--- config.mk ---
export PLATFORM = ihp-sg13g2
export DESIGN_NAME = matrix_framebuffer
export DESIGN_NICKNAME = d
export VERILOG_FILES = /design/src/rtl/matrix_framebuffer.sv
export SDC_FILE = /design/constraint.sdc
export NUM_CORES = 1
export LEC_CHECK = 0
export BUFFER_PORTS_ARGS = -buffer_cell sg13g2_buf_2
export CAP_MARGIN = 10
export CORE_MARGIN = 20
export CORE_UTILIZATION = 48
export DETAILED_ROUTE_END_ITERATION = 12
export GPL_TIMING_DRIVEN = 0
export PLACE_DENSITY = 0.67
export SLEW_MARGIN = 20
export SYNTH_ARGS = -nofsm -noshare
export SYNTH_HDL_FRONTEND = slang
export SYNTH_SLANG_ARGS = --single-unit
--- constraint.sdc ---
create_clock -name clk -period 1.5 [get_ports clk]
set_input_delay 0.3 -clock clk [delete_from_list [all_inputs] [get_ports clk]]
set_output_delay 0.3 -clock clk [all_outputs]
set_load 0.02 [all_outputs]
--- src/rtl/matrix_framebuffer.sv ---
// Double-buffered pixel store for the dual 8x8 LED matrix scanner; swaps on a frame boundary.
// Optional build macro MATRIX_FB_CLEAR_EN: zero the new back buffer row-by-row after each swap.
module matrix_framebuffer #(
    parameter int ROWS = 8,
    parameter int COLS = 8
) (
    input  logic                      clk,
    input  logic                      rst_n,
    input  logic [$clog2(ROWS)-1:0]   scan_row,
    output logic [COLS-1:0]           pixels_left,
    output logic [COLS-1:0]           pixels_right,
    input  logic                      wr_valid,
    output logic                      wr_ready,
    input  logic [$clog2(ROWS)-1:0]   wr_row,
    input  logic [2*COLS-1:0]         wr_data,
    input  logic                      commit,
    output logic                      swap_done
);

    localparam int RW = $clog2(ROWS);
    localparam int DW = 2 * COLS;

    localparam logic [1:0] ST_IDLE    = 2'd0;
    localparam logic [1:0] ST_PENDING = 2'd1;
    localparam logic [1:0] ST_SWAP    = 2'd2;
`ifdef MATRIX_FB_CLEAR_EN
    localparam logic [1:0] ST_CLEAR   = 2'd3;
`endif

    logic [DW-1:0] r_buf [2][ROWS];
    logic          r_front_sel;
    logic [1:0]    r_state;
    logic [1:0]    w_state_nxt;
    logic [RW-1:0] r_prev_row;
    logic          r_wr_ready;
    logic          r_swap_done;
    logic          w_boundary;
    logic          w_wr_fire;
    logic          w_wr_in_range;
    logic          w_back_sel;
    logic [DW-1:0] w_front_row;
`ifdef MATRIX_FB_CLEAR_EN
    logic [RW-1:0] r_clr_row;
`endif

    assign w_boundary    = (r_prev_row == RW'(ROWS - 1)) && (scan_row == '0);
    assign w_wr_fire     = wr_valid && r_wr_ready;
    assign w_wr_in_range = (int'(wr_row) < ROWS);
    assign w_back_sel    = ~r_front_sel;

    assign wr_ready     = r_wr_ready;
    assign swap_done    = r_swap_done;
    assign pixels_left  = w_front_row[DW-1:COLS];
    assign pixels_right = w_front_row[COLS-1:0];

    // Front-buffer row lookup for the scanner; out-of-range rows read blank.
    always_comb begin
        w_front_row = '0;
        if (int'(scan_row) < ROWS) begin
            w_front_row = r_buf[r_front_sel][scan_row];
        end else begin
            w_front_row = '0;
        end
    end

    // Swap sequencing: a commit waits for the scanner's last-row-to-row-0 wrap.
    always_comb begin
        w_state_nxt = r_state;
        case (r_state)
            ST_IDLE: begin
                if (commit) w_state_nxt = ST_PENDING;
                else        w_state_nxt = ST_IDLE;
            end
            ST_PENDING: begin
                if (w_boundary) w_state_nxt = ST_SWAP;
                else            w_state_nxt = ST_PENDING;
            end
`ifdef MATRIX_FB_CLEAR_EN
            ST_SWAP:  w_state_nxt = ST_CLEAR;
            ST_CLEAR: begin
                if (r_clr_row == RW'(ROWS - 1)) w_state_nxt = ST_IDLE;
                else                            w_state_nxt = ST_CLEAR;
            end
`else
            ST_SWAP:  w_state_nxt = ST_IDLE;
`endif
            default:  w_state_nxt = ST_IDLE;
        endcase
    end

    // Control registers; handshake outputs are registered from the next-state decode.
    always_ff @(posedge clk or negedge rst_n) begin
        if (!rst_n) begin
            r_state     <= ST_IDLE;
            r_prev_row  <= '0;
            r_front_sel <= 1'b0;
            r_wr_ready  <= 1'b1;
            r_swap_done <= 1'b0;
        end else begin
            r_state     <= w_state_nxt;
            r_prev_row  <= scan_row;
            r_front_sel <= (r_state == ST_SWAP) ? ~r_front_sel : r_front_sel;
            r_wr_ready  <= (w_state_nxt == ST_IDLE);
            r_swap_done <= (w_state_nxt == ST_SWAP);
        end
    end

`ifdef MATRIX_FB_CLEAR_EN
    // Clear-row walker, restarted at row 0 for every clear pass.
    always_ff @(posedge clk or negedge rst_n) begin
        if (!rst_n) begin
            r_clr_row <= '0;
        end else if (r_state == ST_CLEAR) begin
            r_clr_row <= r_clr_row + RW'(1);
        end else begin
            r_clr_row <= '0;
        end
    end
`endif

    // Pixel storage: writes only ever touch the back buffer; out-of-range rows are dropped.
    always_ff @(posedge clk or negedge rst_n) begin
        if (!rst_n) begin
            for (int b = 0; b < 2; b++) begin
                for (int r = 0; r < ROWS; r++) begin
                    r_buf[b][r] <= '0;
                end
            end
        end else begin
            if (w_wr_fire && w_wr_in_range) begin
                r_buf[w_back_sel][wr_row] <= wr_data;
            end
`ifdef MATRIX_FB_CLEAR_EN
            if (r_state == ST_CLEAR) begin
                r_buf[w_back_sel][r_clr_row] <= '0;
            end
`endif
        end
    end

endmodule

**Word level (Yosys, flattened, before mapping)**

Index checks and enable logic that the tools add are counted.

- Mux-type cells: 14
- Bitwise logic cells: 5
- Order comparisons: 6
- Reduce and logical (&&, ||, !) cells: 7
- Equality and inequality tests: 4

Operators with widths:

| operator | number |
|---|---|
| 2-to-1 mux 128 bit | 4 |
| bitwise mux 256 bit | 1 |
| demux 128 bit (select 1 bit) | 1 |
| binary-select mux 16 bit (select 3 bit) | 1 |
| demux 16 bit (select 3 bit) | 1 |
| 2-to-1 mux 16 bit | 3 |
| greater-or-equal comparator 4 bit (second input constant) | 2 |
| inverter 3 -> 4 bit | 2 |
| == test 2 bit (second input constant) | 2 |
| greater-or-equal comparator 2 bit (second input constant) | 2 |
| logical AND 1 bit | 4 |
| logical NOT 2 bit | 2 |
| < comparator 4 x 1 -> 1 bit (second input constant) | 1 |
| inverter 1 -> 2 bit | 2 |
| one-hot mux 2 bit (2 select lines) | 1 |
| == test 3 bit (second input constant) | 1 |
| logical NOT 3 bit | 1 |
| == test 2 x 1 -> 1 bit (second input constant) | 1 |
| < comparator 2 x 1 -> 1 bit (second input constant) | 1 |
| 2-to-1 mux 2 bit | 1 |
| 2-to-1 mux 1 bit | 1 |
| inverter 1 bit | 1 |

- Input bits: 26
- Register bits: 264

**Longest topological paths before layout**

- Depth in word-level cells: 8
- Mapped depth: 7
- Depth with buffers taken out: 3

**Worst setup path after synthesis**

Ideal clock, no wire load.

- Path type: input to output
- Start point: input scan_row[1]
- End point: output pixels_left[3]
- Slack: 0.089 ns
- Stages on the path: 6
- Buffers on the path: 3
- Required time: 1.200 ns
- Arrival: 1.111 ns
- Cells stage by stage: buf_2 > buf_8 > buf_8 > mux4_1 > nor2_1 > nor4_1

- Longest elaborated chain between the ends: 4

RTL lines:

| what | RTL line | RTL |
|---|---|---|
| start: declaration | 9 | `input logic [$clog2(ROWS)-1:0] scan_row,` |
| inverter 3 -> 4 bit (implied by the code) | 60 | `w_front_row = r_buf[r_front_sel][scan_row];` |
| binary-select mux 16 bit (select 3 bit) | 60 |  |
| 2-to-1 mux 16 bit (implied by the code) (2 in series) | 60 |  |
| end: declaration | 10 | `output logic [COLS-1:0] pixels_left,` |

Every way passes these cells. The select of a mux whose other input is x is not followed.

**Worst setup path in the final report**

- Start point: register r_front_sel
- End point: output pixels_left[3]

- Longest elaborated chain between the ends: 7

RTL lines:

| what | RTL line | RTL |
|---|---|---|
| start: declaration | 31 | `logic r_front_sel;` |
| start signal: assignment | 102 | `r_front_sel <= (r_state == ST_SWAP) ? ~r_front_sel : r_front_sel;` |
| inverter 1 -> 2 bit (implied by the code) | 60 |  |
| 2-to-1 mux 128 bit (implied by the code) (3 in series) | 60 |  |
| binary-select mux 16 bit (select 3 bit) | 60 |  |
| 2-to-1 mux 16 bit (implied by the code) (2 in series) | 60 |  |

Every way passes these cells. The select of a mux whose other input is x is not followed.

==> metrics.txt <==
DR pass1 iterations 4; Yosys cell types 21; tap cell count 0; Crit Path Max Fanout 7; Register Area 12900 µm²; Synth Register Bits 263; Worst slew margin 0.862; max-fanout violation count 0; Core Region 45900 µm²; DP HPWL 35400 µm; worst reg2reg startpoint wr_ready$_DFF_PN1_; root buffer cell buf_8; Sw Pwr 2750 µW; Die Y 257 µm; failing checks negative setup slack; Seq/Total Area, Yosys 0.568; worst vdd ir between 5000 and 6000 µV; DR WL/cell slightly below 50 µm; antenna fix cells 0; gpl congestion 0.489; Syn. warnings 1; mapped cell area 22700 µm²; crit path launch type flop; fmax 612 MHz; Hold Path Origin scan_row[1]; Metal2 Wirelength 24300 µm; H-tree levels 3; final setup vio count 14; Metal4 routed WL approximately 950 µm; Antenna Nets Post-Route 0; sequential share of power 0.572; Initial Util 0.494; Worst Skew roughly 0.0026 ns; share of cells above drive strength 1 0.205; leakage approximately 1.4 µW; multi-input logic area 8450 µm²; total of max-cap violations 0; vias in the first global route approximately 8100; area grow syn2layout 18.5%; crit path time final 1.63 ns; total track usage 0.0950; Power Density 658 nW/µm²; Mean Syn Cell Area 29.1 µm²; Sink Count 263; crit path DAT roughly 1.3 ns; Clk Latency, worst-skew pair slightly above 0.3 ns; chip width roughly 260 µm; vias per inst 7.52; crit end category output port; status complete, but fails checks; hold buffer count at cts 0; first-pass GRT wire length approximately 70000 µm; Worst Max-Slew Pin Slew 0.346 ns; Routed WL 47300 µm; DR top layer Metal4; Power Internal 14900 µW; row count 56; initial antenna violation count 0; CTS tree done; commonest non-fill, non-tap cells in the layout mux2_1, dfrbpq_1, buf_1; Net Count, Synth 805; detailed-route DRC error count 0; Sw Ratio 0.155; DR vias 7340; Hold Crit Depth 1; Nets 996; setup slack, reg-to-reg 0.08 ns; RSZ-0062 raised after global routing true; Reg clk slew, reported paths roughly 0.030 ns; R2R cell count 7; Final TNS setup -1.22 ns; Final WS setup -0.134 ns; global-route congestion overflow total 0; die area 66300 µm²; combinational share of power 0.064; Ports 44; Clock Path Buffers 3; Reg2Reg Capture Point r_buf[91]$_DFFE_PN0P_; port bufs 26; Hold WC Path Type input port to flop; clock power share 0.363; Hold Path End r_prev_row[1]$_DFF_PN0_; Metal3 wire len between 20000 and 25000 µm; initial drt markers 345; commonest non-fill, non-tap cell in the layout mux2_1; crit path kind flop to output port; Filler cells around 2100; Critical Path RT 1.20 ns; Final Slew Violations 0; pin count of the biggest net entering global routing 9; Synth Instances 779; clock buffers created by TritonCTS 42; endpoints failing hold 0; period utilization 1.09; Hold WS 0.0854 ns
## kinds of logic after synthesis
group / after synthesis / synth area share
xor+xnor: 1 / 0.000640
compound gates: 1 / 0.000400
simple gates: 62 / 0.0282
buf+inv: 94 / 0.0640
mux: 358 / 0.339
flops: 263 / 0.568
## routing by layer
layer / vias to the layer above / track usage
Metal5: - / 0
Metal4: 0 / 0.00178
Metal3: 121 / 0.157
Metal2: 3696 / 0.229
Metal1: 3523 / -
## area by class of cell
cell class / instances / share of cell area
plain buffers: 86 / 0.0576
multi-input cells: 422 / 0.314
inverters: 4 / 0.000810
clock buffers: 49 / 0.0754
flip-flops and latches: 263 / 0.479
repair buffers: 151 / 0.0727
clock inverters: 1 / 0.000202
## per-stage QoR
stage                     instance area, µm²  total power [µW]  setup slack (ns)  std cells   util
after floorplan                        22700             10800            0.0887        779      -
after global placement                 22900             11100             -2.03        805  0.499
after detailed placement               23600             11200             -1.10        901  0.514
final                                  26900             17700            -0.134        976  0.586
after global routing                   26900             18000            -0.237        976  0.586
after CTS                              26800             17700            -0.232        968  0.583
## worst max path at each step
stage	from	to	cells past startpoint
after floorplan	scan_row[1]	pixels_left[3]	6
after global placement	rst_n	r_buf[22]$_DFFE_PN0P_	1
after detailed placement	scan_row[1]	pixels_left[1]	9
after CTS	r_front_sel$_DFFE_PN0P_	pixels_left[6]	8
after global routing	r_front_sel$_DFFE_PN0P_	pixels_left[3]	7
final	r_front_sel$_DFFE_PN0P_	pixels_left[3]	7
## timing repair
action / 4_1_cts / 5_1_grt
resized for setup: 113 / 16
pin swaps: 7 / 6
setup buffers: 20 / 10
endpoints found under the setup margin: 97 / 65
## worst max-delay path, cell delays in order, from the launching register on
cell	delay, ns
dfrbpq_2	0.19
buf_8	0.09
buf_16	0.08
buf_16	0.08
mux4_1	0.21
nor2_2	0.04
nor4_2	0.19
buf_2	0.15
## power groups by stage
stage	sequential [µW]	clock [µW]	combinational (µW)
after floorplan	10100	0	650
after global placement	10200	0	882
after detailed placement	10200	0	992
after CTS	10100	6430	1130
after global routing	10100	6680	1200
final	10100	6420	1140
## state kept, by name (all words and copies together), names as in the netlist
register,count
wr_ready,1
r_state,2
r_front_sel,1
r_buf,256
r_prev_row,3
## synth_stat cells, drive strengths merged
library cell | n | share of area
mux2 | 298 | 0.24
dfrbpq | 263 | 0.57
buf | 90 | 0.063
mux4 | 60 | 0.10
nor2 | 24 | 0.0077
nor3 | 12 | 0.0086
nor4 | 11 | 0.0053
nand2b | 5 | 0.0025
inv | 4 | 0.00096
nor2b | 3 | 0.0012
nand2 | 2 | 0.00064
nand3b | 2 | 0.0011
or2 | 2 | 0.00080
a21oi | 1 | 0.00040
nand3 | 1 | 0.00040
xnor2 | 1 | 0.00064
Note: power is estimated with default switching activity, not from simulation.
